`src/rtl/alu_secuencial.sv`:
```
// alu_secuencial: registered ALU with a multi-cycle shift-add multiply.
//
// Executes one operation per start request. Single-cycle ops register their
// result one edge after start; the multiply iterates once per clock for WIDTH
// clocks with busy high, then registers its result. valid pulses for one cycle
// whenever alu_result and the flags are updated.
//
// Ports:
//   clk          in   system clock, rising edge
//   rst_n        in   asynchronous active-low reset
//   start        in   operation request, accepted only while busy=0
//   alu_control  in   3-bit operation code, sampled with start
//   src_a        in   WIDTH-bit operand A, sampled with start
//   src_b        in   WIDTH-bit operand B, sampled with start
//   busy         out  high while a multiply is in progress
//   valid        out  one-cycle pulse when result/flags are updated
//   alu_result   out  registered WIDTH-bit result
//   flag_zero    out  alu_result == 0
//   flag_carry   out  adder carry-out (add/sub only)
//   flag_ovf     out  signed overflow (add/sub only)
module alu_secuencial #(
  parameter int WIDTH  = 64,
  parameter bit MUL_EN = 1'b1
) (
  input  logic             clk,
  input  logic             rst_n,
  input  logic             start,
  input  logic [2:0]       alu_control,
  input  logic [WIDTH-1:0] src_a,
  input  logic [WIDTH-1:0] src_b,
  output logic             busy,
  output logic             valid,
  output logic [WIDTH-1:0] alu_result,
  output logic             flag_zero,
  output logic             flag_carry,
  output logic             flag_ovf
);

  localparam int CNT_W = $clog2(WIDTH) + 1;
  localparam logic [CNT_W-1:0] LAST = CNT_W'(WIDTH - 1);

  typedef enum logic {IDLE, MUL} state_t;

  state_t           state, state_next;
  logic [CNT_W-1:0] counter;
  logic [WIDTH-1:0] a_sh, b_sh, acc;
  logic [WIDTH-1:0] mul_step;

  logic             accept, mul_go, mul_done;
  logic [WIDTH-1:0] b_in;
  logic [WIDTH:0]   sum;
  logic             is_sub;
  logic signed [WIDTH-1:0] a_s, b_s;
  logic [WIDTH-1:0] op_result;
  logic             op_carry, op_ovf;

  assign busy     = (state == MUL);
  assign accept   = (state == IDLE) && start;
  assign mul_go   = accept && (alu_control == 3'b111) && MUL_EN;
  assign mul_done = (state == MUL) && (counter == LAST);

  // Accumulator value including the current iteration; on the final edge this
  // is the product written to alu_result.
  assign mul_step = acc + (b_sh[0] ? a_sh : '0);

  // Single-cycle operation datapath. Subtraction reuses the adder with an
  // inverted B and carry-in, so the carry flag means "no borrow".
  always_comb begin
    is_sub     = (alu_control == 3'b001);
    b_in       = is_sub ? ~src_b : src_b;
    sum        = {1'b0, src_a} + {1'b0, b_in} + {{WIDTH{1'b0}}, is_sub};
    a_s        = src_a;
    b_s        = src_b;
    op_result  = '0;
    op_carry   = 1'b0;
    op_ovf     = 1'b0;
    case (alu_control)
      3'b000, 3'b001: begin
        op_result = sum[WIDTH-1:0];
        op_carry  = sum[WIDTH];
        op_ovf    = (src_a[WIDTH-1] == b_in[WIDTH-1]) &&
                    (sum[WIDTH-1] != src_a[WIDTH-1]);
      end
      3'b010:  op_result = src_a & src_b;
      3'b011:  op_result = src_a | src_b;
      3'b100:  op_result = {{(WIDTH-1){1'b0}}, (a_s < b_s)};
      3'b101:  op_result = {{(WIDTH-1){1'b0}}, (src_a == src_b)};
      3'b110:  op_result = {{(WIDTH-1){1'b0}}, (src_a != src_b)};
      default: op_result = '0;  // multiply disabled: single-cycle zero
    endcase
  end

  always_comb begin
    state_next = state;
    case (state)
      IDLE:    if (mul_go) state_next = MUL;
      MUL:     if (mul_done) state_next = IDLE;
      default: state_next = IDLE;
    endcase
  end

  always_ff @(posedge clk or negedge rst_n) begin
    if (!rst_n) begin
      state      <= IDLE;
      counter    <= '0;
      valid      <= 1'b0;
      alu_result <= '0;
      flag_zero  <= 1'b0;
      flag_carry <= 1'b0;
      flag_ovf   <= 1'b0;
    end else begin
      state <= state_next;
      valid <= 1'b0;
      if (mul_go) begin
        counter <= '0;
      end else if (accept) begin
        alu_result <= op_result;
        flag_zero  <= (op_result == '0);
        flag_carry <= op_carry;
        flag_ovf   <= op_ovf;
        valid      <= 1'b1;
      end else if (state == MUL) begin
        counter <= counter + CNT_W'(1);
        if (mul_done) begin
          alu_result <= mul_step;
          flag_zero  <= (mul_step == '0);
          flag_carry <= 1'b0;
          flag_ovf   <= 1'b0;
          valid      <= 1'b1;
        end
      end
    end
  end

  // Shift-add operand registers: pure datapath, loaded on the accepting edge.
  always_ff @(posedge clk) begin
    if (mul_go) begin
      a_sh <= src_a;
      b_sh <= src_b;
      acc  <= '0;
    end else if (state == MUL) begin
      a_sh <= a_sh << 1;
      b_sh <= b_sh >> 1;
      acc  <= mul_step;
    end
  end

endmodule
```
`config.mk`:
```
export PLATFORM = ihp-sg13g2
export DESIGN_NAME = alu_secuencial
export DESIGN_NICKNAME = d
export VERILOG_FILES = /design/src/rtl/alu_secuencial.sv
export SDC_FILE = /design/constraint.sdc
export NUM_CORES = 1
export LEC_CHECK = 0
export BUFFER_PORTS_ARGS = -buffer_cell sg13g2_buf_2
export CAP_MARGIN = 10
export CORE_MARGIN = 22
export CORE_UTILIZATION = 45
export DETAILED_ROUTE_END_ITERATION = 12
export MAX_ROUTING_LAYER = Metal4
export PLACE_DENSITY_LB_ADDON = 0.2
export SYNTH_ARGS = -nofsm -noshare
export SYNTH_HDL_FRONTEND = slang
export SYNTH_SLANG_ARGS = --single-unit
```
`constraint.sdc`:
```
create_clock -name clk -period 7.8 [get_ports clk]
set_clock_uncertainty 0.05 [all_clocks]
set_input_delay 0.78 -clock clk [delete_from_list [all_inputs] [get_ports clk]]
set_output_delay 0.78 -clock clk [all_outputs]
set_load 0.01 [all_outputs]
```
Yosys cells after proc, flatten, opt, wreduce, memory -nomap -nowiden
Cells that the tools add are included.
- $add $sub $neg: 4
- order comparisons: 1
- equality and inequality tests: 13
- mux-type cells: 29
- bitwise operators: 5
- reductions and logical operators: 13
- operator list (operator ; number):
    2-to-1 mux 64 bit ; 9
    case mux 64 bit (6 select lines) ; 1
    zero test 64 bit ; 2
    adder 64 x 64 -> 65 bit ; 1
    adder 65 x 1 -> 65 bit ; 1
    adder 64 bit ; 1
    bitwise AND 64 bit ; 1
    == test 64 bit ; 1
    less-than comparator 64 bit ; 1
    != test 64 bit ; 1
    inverter 64 bit ; 1
    bitwise OR 64 bit ; 1
    2-to-1 mux 7 bit ; 3
    2-to-1 mux 1 bit ; 15
    == test 3 bit (second input constant) ; 4
    adder 7 x 1 -> 7 bit (second input constant) ; 1
    == test 7 x 6 -> 1 bit (second input constant) ; 1
    == test 3 x 2 -> 1 bit (second input constant) ; 2
    nonzero test 2 bit ; 3
    logical AND 1 bit ; 4
    == test 3 x 1 -> 1 bit (second input constant) ; 1
    zero test 3 bit ; 1
    AND reduction 3 bit ; 1
    != test 2 x 1 -> 1 bit (second input constant) ; 1
    6 further kinds ; 7
- flip-flop bits (word level): 268
- input port bits: 134
- output and inout port bits: 69
- word-level logic and storage cells: 75

Logic depth before layout (Yosys ltp)
Gate-level depths: netlist of run 1.
- depth after elaboration: 8
- gate-level depth with buffers: 29
- mapped depth without buffers: 18

Worst setup path before layout of run 1
OpenSTA, ideal clock, no wires.
- path type: in2reg
- start: input port alu_control[2]
- end: register flag_zero
- library setup time: 0.116 ns
- arrival: 3.571 ns
- data required time: 7.634 ns
- path slack: 4.063 ns
- cell stages on the path: 27
- path buffers: 10
- cells stage by stage: buf_8 > nand2b_1 > buf_4 > nor2_1 > buf_4 > buf_8 > buf_8 > buf_8 > buf_8 > buf_4 > buf_8 > buf_4 > xnor2_1 > o21ai_1 > nand2_1 > mux4_1 > a21oi_1 > nor4_1 > nand4_1 > nor4_1 > nand4_1 > nor4_1 > and4_1 > and4_1 > nand4_1 > nor4_1 > or3_1
- cells in the longest elaborated chain, start to end: 7
- elaborated cells on any way between the ends: 18
- classes of those cells: add/sub (2); eq/ne (7); mux (3); bitwise (1); reduce/logical (5)
- RTL lines (element ; RTL line ; RTL):
    start: declaration ; 28 ; input logic [2:0] alu_control,
    == test 3 x 1 -> 1 bit ; 69, 77 ;
    2-to-1 mux 64 bit ; 70 ; b_in = is_sub ? ~src_b : src_b;
    adder 64 x 64 -> 65 bit ; 71 ; sum = {1'b0, src_a} + {1'b0, b_in} + {{WIDTH{1'b0}}, is_sub};
    adder 65 x 1 -> 65 bit ; 71 ;
    case mux 64 bit (6 select lines) ; 77 ; case (alu_control)
    zero test 64 bit ; 118 ; flag_zero <= (op_result == '0);
    2-to-1 mux 1 bit ; 116 ; end else if (accept) begin
    end signal: assignment ; 118 ;
    end signal: assignment ; 126 ; flag_zero <= (mul_step == '0);
    end: declaration ; 34 ; output logic flag_zero,
Parallel ways exist; a longest one is shown, timed or not.
A chain may end at the register's enable or synchronous reset.

Worst setup path after layout of run 1
- start: input port alu_control[0]
- end: register flag_zero
The elaborated chain is that of the path after synthesis.

==> impl_metrics.yaml, run 1 <==
pwr:
  seqPwrFrac_pct: 45.8
  power_switching_mw: 0.963
  leakagePower_nw: 4430
  vdd_ir_drop_max_mv: 5.40
  pwr-share-comb_pct: 18.6
  clock_power_share_pct: 35.6
  power_density_nw_per_um2: 64.0
  switching_share_pct: 24.5
  p_int_mw: 2.96
synthesis:
  synth_top_area_cell: "dfrbpq_1"
  yosys_warnings: 1
  synth_top_area_share_pct: 22.5
  synth-seq-cells: 268
  syn_inst: 5090
  ys_top_cells_by_area: "dfrbpq_1, nand2_1, o21ai_1, buf_1, a21oi_1"
  synth.distinct_cells: 37
  ys_seq_area_share_pct: 22.5
  syn-cell-area_um2: 58300
  syn_area_per_cell_um2: 11.4
sta:
  hold_viol: 0
  finalMaxSlewViolations: 0
  drv_fanout: 0
  fmax_ghz: 0.187
  max_slew.worst_pin.slew_ns: 0.706
  rsz0062_at_grt: "false"
  post-route-period-util_pct: 68.6
  holdWs_ns: 0.236
  setup_viol: 0
  min_period_ns: 5.35
  slew_headroom_pct: 71.8
  timing.setup.tns_ns: 0
critical_path:
  slowest_delay_ns: 0.45
  crit_type: "primary input to register"
  required_ns: 7.92
  cpMostUsedCell: "buf_1"
  r2r_cells: 24
  end_kind: "register"
  critical_path.max_fanout: 8
  crit_chain: "buf_2 -> buf_1 -> buf_1 -> buf_1 -> buf_1 -> buf_1 -> a21oi_1 -> o21ai_1 -> nand3b_1 -> a221oi_1 -> o21ai_1 -> a221oi_1 -> o21ai_1 -> nor2b_1 -> xnor2_1 -> o21ai_1 -> nand4_1 -> nor4_1 -> and4_1 -> and4_1 -> nand4_1 -> nor4_1 -> or3_1"
  worstPathArrival_ns: 5.47
  cp_slowest_cell: "nor4_1"
  cp-start-kind: "primary input"
hold_path:
  min_path_cells: 2
  hold_class: "register to register"
floorplan:
  die_area_um2: 163000
  core_um2: 129000
  n_tap_cell: 0
  fp.dieH_um: 404
  ios: 203
  dieWidth_um: 404
  start_util_pct: 45.1
  row_count: 95
finish:
  nets: 5451
  synthToLayoutAreaGrowth_pct: 5.35
  diodes: 0
  drive_gt1_share_pct: 4.94
  stdcell_area_um2: 61400
cts:
  cts_made_buffers: 43
  clkSinkCount: 268
  cts.clk_slew.worst_paths_ns: 0.03
  post-cts-setup-buffers: 0
  cts_buffer_depth: 3
  cts_resized: 0
  cts_root_buf: "buf_16"
  tritoncts: "done"
  clkLatencyLatePin_ns: 0.29
  postCtsHoldBufs: 0
  htree_levels: 3
route:
  via_per_inst: 6.76
  drt_first_pass_iters: 5
  wirelength_um: 169000
  ant_nets: 0
  wl_per_cell_um: 31.7
  vias: 35963
  drtIter0Drc: 2576
  post-route-drc-count: 0
global_route:
  grt_pass1_vias: 34668
  grt_pass1_wl_um: 248000
  grt_max_degree: 9
  antenna_found_initial: 0
  grt_usage_pct: 17.8
  gr-max-usage-layer: "Metal2"
  grt_util_metal2_pct: 26.8
  grt_remaining_overflow: 0
  use_metal3_pct: 24.6
  use_metal4_pct: 0.438
job:
  cap_violations: 0
placement:
  port_buffers: 202
  dpl_cell_area_um2: 59200
  gp_congestion: 0.667
  dp_hpwl_um: 141000
outcome:
  outcome: "completed"
[routing by layer]
metal	up-vias	wire (um)	part of all wire (%)
Metal1	17916	-	-
Metal2	16890	72400	43
Metal3	1157	88500	52
Metal4	0	7940	4.7
Metal5	-	0	0
[synth_stat cells (all sizes together)]
| library cell | number |
|---|---|
| nand2b | 98 |
| mux4 | 2 |
| and3 | 29 |
| nand3 | 216 |
| nor4 | 70 |
| buf | 696 |
| inv | 197 |
| and4 | 21 |
| a21oi | 349 |
| xnor2 | 185 |
| o21ai | 572 |
| xor2 | 76 |
| or3 | 41 |
| nand3b | 27 |
| dfrbpq | 268 |
| nor2 | 363 |
| a221oi | 135 |
| nand2 | 736 |
| nor2b | 108 |
| or4 | 25 |
| and2 | 121 |
| a22oi | 281 |
| nand4 | 62 |
| tiehi | 1 |
| mux2 | 65 |
| nor3 | 171 |
| a21o | 95 |
| or2 | 80 |
[metrics by stage]
step / power, mW / cells / setup slack, ns / util (%)
2_1_floorplan: 2.35 / 5281 / 4.06 / -
3_3_place_gp: 2.51 / 5272 / 2.37 / 45.8
3_5_place_dp: 2.52 / 5272 / 2.31 / 45.8
4_1_cts: 3.90 / 5322 / 2.66 / 47.6
5_1_grt: 4.05 / 5322 / 2.20 / 47.6
6_report: 3.93 / 5322 / 2.45 / 47.6
[worst max-delay path: cells and delay by family]
family	cells	cell delay (ns)
AND/OR/NAND/NOR	9	1.72
XOR/XNOR	1	0.13
AO/OA/AOI/OAI	7	1.67
buffers and inverters	6	1.15
[worst paths after layout]
kind	startpoint	endpoint	slack (ns)
worst min register to register	b_sh[31]$_DFFE_PP_	b_sh[31]$_DFFE_PP_	0.24
max in group asynchronous	rst_n	alu_result[0]$_DFFE_PN0P_	5.99
worst min-delay path	b_sh[31]$_DFFE_PP_	b_sh[31]$_DFFE_PP_	0.24
worst max register to register	b_sh[0]$_DFFE_PP_	flag_zero$_DFFE_PN0P_	3.35
min in group asynchronous	rst_n	alu_result[60]$_DFFE_PN0P_	0.68
worst max-delay path	alu_control[0]	flag_zero$_DFFE_PN0P_	2.45
[flip-flops by register name, summed over array words and instances (netlist names), 7 cells and up]
signal,cells
acc,64
b_sh,64
alu_result,64
a_sh,64
counter,7
[power groups by stage]
stage	Clock, mW	Sequential, mW	Combinational (mW)
2_1_floorplan	0	1.82	0.538
3_3_place_gp	0	1.82	0.696
3_5_place_dp	0	1.82	0.702
4_1_cts	1.40	1.80	0.705
5_1_grt	1.46	1.80	0.790
6_report	1.40	1.80	0.730
[layout make-up]
cell class	instances	area, um2
inverters	197	1070
multi-input cells	3928	38200
clock buffers	49	2220
clock inverters	1	10.9
repair buffers	687	5350
flip-flops and latches	268	13100
fillers	8252	67700
tie cells	192	1390
[kinds of logic (layout without fill, tap and decap cells)]
| family | after synthesis | after routing | synth area share [%] |
|---|---|---|---|
| xor gates and xnor gates | 261 | 261 | 6.50 |
| other | 1 | 192 | 0.0125 |
| AOI/OAI and AO/OA | 1432 | 1432 | 25.1 |
| muxes | 67 | 67 | 2.16 |
| buffers and inverters | 893 | 934 | 11.9 |
| DFF | 268 | 268 | 22.5 |
| and+or+nand+nor | 2168 | 2168 | 31.8 |
[cells in the final DEF, fill, tap and decap left out, drive strengths merged, types with 25 or more instances in the layout]
cell	synthesis	final
and3	29	29
xnor2	185	185
buf	696	736
nor4	70	70
nand2	736	736
nand4	62	62
or2	80	80
nand3b	27	27
nor2b	108	108
dfrbpq	268	268
nor3	171	171
a21o	95	95
and2	121	121
tiehi	1	192
or4	25	25
a221oi	135	135
mux2	65	65
nand3	216	216
nor2	363	363
a22oi	281	281
o21ai	572	572
nand2b	98	98
a21oi	349	349
inv	197	198
or3	41	41
xor2	76	76
No activity file was read; power rests on OpenSTA's default activity.
==> inputs of run 2 (changes only) <==
==> constraint.sdc (replaced) <==
create_clock -name clk -period 5.3 [get_ports clk]
set_clock_uncertainty 0.05 [all_clocks]
set_input_delay 0.53 -clock clk [delete_from_list [all_inputs] [get_ports clk]]
set_output_delay 0.53 -clock clk [all_outputs]
set_load 0.01 [all_outputs]
==> run 2 against run 1 <==
Combinational power is 48% higher. Wire length is 1.1% higher. First-iteration DRC count fell by 3.4%. Count of clock-buffer cells in the layout is the same. Sequential share of layout area barely moved. Non-clock buffer count grew 17. Worst setup slack got worse by 1.9 ns. Die area did not move. Hold slack barely moved. Flip-flop and latch count is the same. Sequential power up 47%.
==> impl_metrics.yaml, run 2 (synthesis gave the netlist of run 1 again) <==
cts:
  cts_root_buf: "buf_16"
  clkSinkCount: 268
  postCtsHoldBufs: 0
  post-cts-setup-buffers: 0
  tritoncts: "done"
  cts_resized: 0
  clkLatencyLatePin_ns: 0.29
  cts_made_buffers: 43
  cts_buffer_depth: 3
  cts.clk_slew.worst_paths_ns: 0.03
  htree_levels: 3
sta:
  timing.setup.tns_ns: 0
  max_slew.worst_pin.slew_ns: 0.742
  post-route-period-util_pct: 90.1
  setup_ws_ns: 0.525
  setup_viol: 0
  drv_fanout: 0
  fmax_ghz: 0.209
  rsz0062_at_grt: "false"
  slew_headroom_pct: 70.4
  hold_viol: 0
  min_period_ns: 4.78
  finalMaxSlewViolations: 0
  holdWs_ns: 0.236
floorplan:
  row_count: 95
  n_tap_cell: 0
  fp.dieH_um: 404
  core_um2: 129000
  ios: 203
  dieWidth_um: 404
  start_util_pct: 45.1
  die_area_um2: 163000
critical_path:
  end_kind: "register"
  crit_chain: "buf_2 -> nand2b_1 -> nor2_1 -> buf_1 -> buf_2 -> buf_1 -> buf_1 -> buf_1 -> buf_1 -> nor2_1 -> nor3_1 -> a221oi_1 -> nor3_1 -> nor3_1 -> a21oi_2 -> a21oi_1 -> o21ai_1 -> nor2_1 -> a21oi_2 -> mux2_1 -> nand4_1 -> a21oi_2 -> nor4_1 -> or3_1"
  required_ns: 5.42
  slowest_delay_ns: 0.33
  worstPathArrival_ns: 4.90
  cp_slowest_cell: "nor3_1"
  cp-start-kind: "primary input"
  critical_path.max_fanout: 8
  crit_type: "primary input to register"
  cpMostUsedCell: "buf_1"
placement:
  gp_congestion: 0.666
  dp_hpwl_um: 142000
  pre_cts_ws_ns: 0.380
  port_buffers: 202
route:
  wirelength_um: 171000
  via_per_inst: 6.75
  vias: 36056
  drtIter0Drc: 2488
  drt_first_pass_iters: 5
  post-route-drc-count: 0
  wl_per_cell_um: 32.0
  ant_nets: 0
finish:
  utilization_pct: 47.7
  num-fill-cells: 8258
  synthToLayoutAreaGrowth_pct: 5.58
  final_common_cell: "nand2_1"
  mostFrequentLayoutCells: "nand2_1, o21ai_1, buf_1"
  drive_gt1_share_pct: 5.00
  nets: 5468
global_route:
  antenna_found_initial: 1
  grt_pass1_vias: 35394
  grt_pass1_wl_um: 253000
  grt_max_degree: 9
  grt_remaining_overflow: 0
  grt_usage_pct: 18.2
pwr:
  clock_power_share_pct: 35.6
  p_int_mw: 4.37
  seqPwrFrac_pct: 45.7
  power_switching_mw: 1.43
  vdd_ir_drop_max_mv: 4.46
  power_density_nw_per_um2: 94.2
  switching_share_pct: 24.6
  leakagePower_nw: 4420
  pwr-share-comb_pct: 18.6
hold_path:
  hold_class: "register to register"
outcome:
  outcome: "completed"
job:
  cap_violations: 0
run 2: routing by layer:
| metal | global-route usage [%] | wire [um] | vias to the layer above |
|---|---|---|---|
| Metal5 | - | 0 | - |
| Metal4 | 0.613 | 8840 | 0 |
| Metal3 | 24.8 | 88700 | 1161 |
| Metal2 | 27.5 | 73200 | 16917 |
| Metal1 | - | - | 17978 |
run 2: through the flow:
step	std cells	power (mW)	area, um2
2_1_floorplan	5281	3.46	59700
3_3_place_gp	5289	3.71	59300
3_5_place_dp	5289	3.71	59300
4_1_cts	5339	5.76	61500
5_1_grt	5340	5.97	61500
6_report	5340	5.80	61500
run 2: power groups by stage:
stage / combinational [mW] / clock, mW / sequential (mW)
2_1_floorplan: 0.791 / 0 / 2.67
3_3_place_gp: 1.03 / 0 / 2.67
3_5_place_dp: 1.04 / 0 / 2.67
4_1_cts: 1.05 / 2.06 / 2.65
5_1_grt: 1.17 / 2.15 / 2.65
6_report: 1.08 / 2.07 / 2.65
run 2: final cells by class:
| cell class | count | area [um2] | area share, % |
|---|---|---|---|
| Antenna cell | 1 | 5.44 | 0.00885 |
| Sequential cell | 268 | 13100 | 21.3 |
| Clock buffer | 49 | 2220 | 3.61 |
| Tie cell | 192 | 1390 | 2.26 |
| Inverter | 197 | 1070 | 1.75 |
| Timing Repair Buffer | 704 | 5480 | 8.91 |
| Multi-Input combinational cell | 3928 | 38200 | 62.1 |
| Clock inverter | 1 | 10.9 | 0.0177 |
run 2: final timing paths:
kind                                                    to  depth (start not counted)          startpoint  slack (ns)
worst max-delay path                 flag_zero$_DFFE_PN0P_                         24      alu_control[0]        0.52
worst min-delay path                    b_sh[13]$_DFFE_PP_                          2  b_sh[13]$_DFFE_PP_        0.24
worst max register to register       flag_zero$_DFFE_PN0P_                         24   b_sh[0]$_DFFE_PP_        0.68
worst min register to register          b_sh[13]$_DFFE_PP_                          2  b_sh[13]$_DFFE_PP_        0.24
max in group asynchronous       alu_result[40]$_DFFE_PN0P_                          4               rst_n        3.91
min in group asynchronous            flag_zero$_DFFE_PN0P_                          1               rst_n        0.47
run 2: critical path, delay by kind of cell:
family	cells	cell delay, ns
buffers and inverters	7	1.52
AO/OA/AOI/OAI	6	0.97
multiplexers	1	0.20
AND/OR/NAND/NOR	10	1.68
==> inputs of run 3 (changes only) <==
--- a/config.mk
+++ b/config.mk
@@ -8,7 +8,7 @@
 export BUFFER_PORTS_ARGS = -buffer_cell sg13g2_buf_2
 export CAP_MARGIN = 10
 export CORE_MARGIN = 22
-export CORE_UTILIZATION = 45
+export CORE_UTILIZATION = 63
 export DETAILED_ROUTE_END_ITERATION = 12
 export MAX_ROUTING_LAYER = Metal4
 export PLACE_DENSITY_LB_ADDON = 0.2
==> run 3 against run 2 <==
Core utilization is 19 points higher. Combinational power hardly changed. Critical endpoint unchanged. Largest power group unchanged. Flip-flop and latch count did not move. Via count is 2.5% higher.
==> impl_metrics.yaml, run 3 (synthesis gave the netlist of run 1 again) <==
floorplan:
  ios: 203
  start_util_pct: 63.4
  fp.dieH_um: 348
  n_tap_cell: 0
  row_count: 80
  core_um2: 91900
  dieWidth_um: 348
  die_area_um2: 121000
route:
  vias: 36948
  drt_first_pass_iters: 6
  drtIter0Drc: 3436
  post-route-drc-count: 0
  ant_nets: 0
  dr_wl_metal4_um: 13300
  wl_per_cell_um: 30.0
  routed-wl-metal3_um: 81000
  metal2Wirelength_um: 65700
  via_per_inst: 6.93
  top_layer: "Metal4"
  wirelength_um: 160000
critical_path:
  worst-path-stages: 24
  worstPathArrival_ns: 4.79
  critPathTopFamily: "simple AND/OR/NAND/NOR gates"
  timing.rr.end: "flag_zero$_DFFE_PN0P_"
  end_kind: "register"
  cp_slowest_cell: "nor3_1"
  crit_type: "primary input to register"
  cpMostUsedCell: "buf_1"
  setup.worst_path.start: "alu_control[2]"
  setup.worst_path.end: "flag_zero$_DFFE_PN0P_"
  r2r_slack_ns: 0.97
  slowest_delay_ns: 0.44
  r2r_cells: 21
  cp-start-kind: "primary input"
  reg2reg_from: "b_sh[0]$_DFFE_PP_"
  critical_path.max_fanout: 8
  crit_buf_inv: 7
  crit_chain: "buf_2 -> buf_1 -> nor2_2 -> buf_1 -> buf_1 -> buf_1 -> buf_1 -> nand3_1 -> a221oi_1 -> a221oi_1 -> a21oi_1 -> nand3b_1 -> or4_1 -> nand3_1 -> buf_1 -> a21oi_1 -> nor3_1 -> nor4_1 -> or3_1 -> nor3_1 -> nor4_1 -> a21oi_2 -> nor4_1 -> or3_1"
  required_ns: 5.42
sta:
  slew_headroom_pct: 76.6
  rsz0062_at_grt: "false"
  post-route-period-util_pct: 88.2
  min_period_ns: 4.68
  drv_fanout: 0
  max_slew.worst_pin.slew_ns: 0.587
  timing.setup.tns_ns: 0
  setup_ws_ns: 0.625
  finalMaxSlewViolations: 0
  hold_viol: 0
  fmax_ghz: 0.214
  setup_viol: 0
cts:
  post-cts-setup-buffers: 0
  cts_root_buf: "buf_16"
  tritoncts: "done"
  cts_buffer_depth: 3
  cts_made_buffers: 43
  cts_resized: 0
  clkSinkCount: 268
  cts.clk_slew.worst_paths_ns: 0.02
  postCtsHoldBufs: 0
  htree_levels: 3
  clkLatencyLatePin_ns: 0.29
placement:
  pre_cts_ws_ns: 0.492
  gp_congestion: 0.774
  dp_hpwl_um: 132000
  port_buffers: 202
  dp.cells: 5282
pwr:
  power_density_nw_per_um2: 93.8
  vdd_ir_drop_max_mv: 4.76
  leakagePower_nw: 2150
job:
  cap_violations: 0
finish:
  drive_gt1_share_pct: 4.93
  num-fill-cells: 5115
  synthToLayoutAreaGrowth_pct: 5.47
  final_common_cell: "nand2_1"
  diodes: 0
  nets: 5461
  instances_no_fill: 5332
  mostFrequentLayoutCells: "nand2_1, o21ai_1, buf_1"
global_route:
  grt_pass1_vias: 34832
  grt_remaining_overflow: 0
  grt_max_degree: 9
  antenna_found_initial: 0
  grt_usage_pct: 23.0
  grt_pass1_wl_um: 239000
outcome:
  outcome: "completed"
hold_path:
  hold_class: "register to register"
==> run 3: changes by cell type in the layout (fill, tap and decap cells not counted) <==
cell	previous run	this run
buf_1	498	495
buf_2	206	202
antennanp	1	0
==> run 3: through the flow <==
| step | power (mW) | util, % | hold WS [ns] | area, um2 |
|---|---|---|---|---|
| 2_1_floorplan | 3.46 | - | 0.217 | 59700 |
| 3_3_place_gp | 3.68 | 64.5 | 0.222 | 59200 |
| 3_5_place_dp | 3.70 | 64.5 | 0.228 | 59200 |
| 4_1_cts | 5.71 | 66.9 | 0.235 | 61500 |
| 5_1_grt | 5.90 | 66.9 | 0.251 | 61500 |
| 6_report | 5.76 | 66.9 | 0.236 | 61500 |
==> run 3: routing by layer <==
| layer | GRT usage (%) | vias to the layer above |
|---|---|---|
| Metal1 | - | 17957 |
| Metal2 | 35.1 | 17060 |
| Metal3 | 30.4 | 1931 |
| Metal4 | 1.43 | 0 |
| Metal5 | - | - |
==> run 3: worst min-delay path, delay by kind of cell, from the launching register on <==
family | cells | cell delay (ns)
DFF | 1 | 0.17
and+or+nand+nor | 2 | 0.08
==> run 3: final cells by class <==
| type | count | area [um2] | area share [%] |
|---|---|---|---|
| timing repair buffer | 697 | 5430 | 8.83 |
| clock buffer | 49 | 2220 | 3.62 |
| sequential | 268 | 13100 | 21.4 |
| clock inverter | 1 | 10.9 | 0.0177 |
| tie | 192 | 1390 | 2.27 |
| multi-input combinational | 3928 | 38200 | 62.2 |
| inverter | 197 | 1070 | 1.75 |
==> run 3: how the worst min path moves through the flow <==
| stage | start | end | slack, ns | cells after the start |
|---|---|---|---|---|
| final | b_sh[11]$_DFFE_PP_ | b_sh[11]$_DFFE_PP_ | 0.24 | 2 |
| after global routing | b_sh[6]$_DFFE_PP_ | b_sh[6]$_DFFE_PP_ | 0.25 | 2 |
| after global placement | alu_result[8]$_DFFE_PN0P_ | alu_result[8]$_DFFE_PN0P_ | 0.22 | 2 |
| after detailed placement | alu_result[8]$_DFFE_PN0P_ | alu_result[8]$_DFFE_PN0P_ | 0.23 | 2 |
| after floorplan | b_sh[10]$_DFFE_PP_ | b_sh[10]$_DFFE_PP_ | 0.22 | 2 |
| after CTS | b_sh[30]$_DFFE_PP_ | b_sh[30]$_DFFE_PP_ | 0.24 | 2 |
==> run 3: power by group <==
group / switching, mW / total [mW] / internal, mW
registers: 0 / 2.65 / 2.65
logic: 0.713 / 1.08 / 0.368
clock network: 0.685 / 2.03 / 1.35
total: 1.40 / 5.76 / 4.36
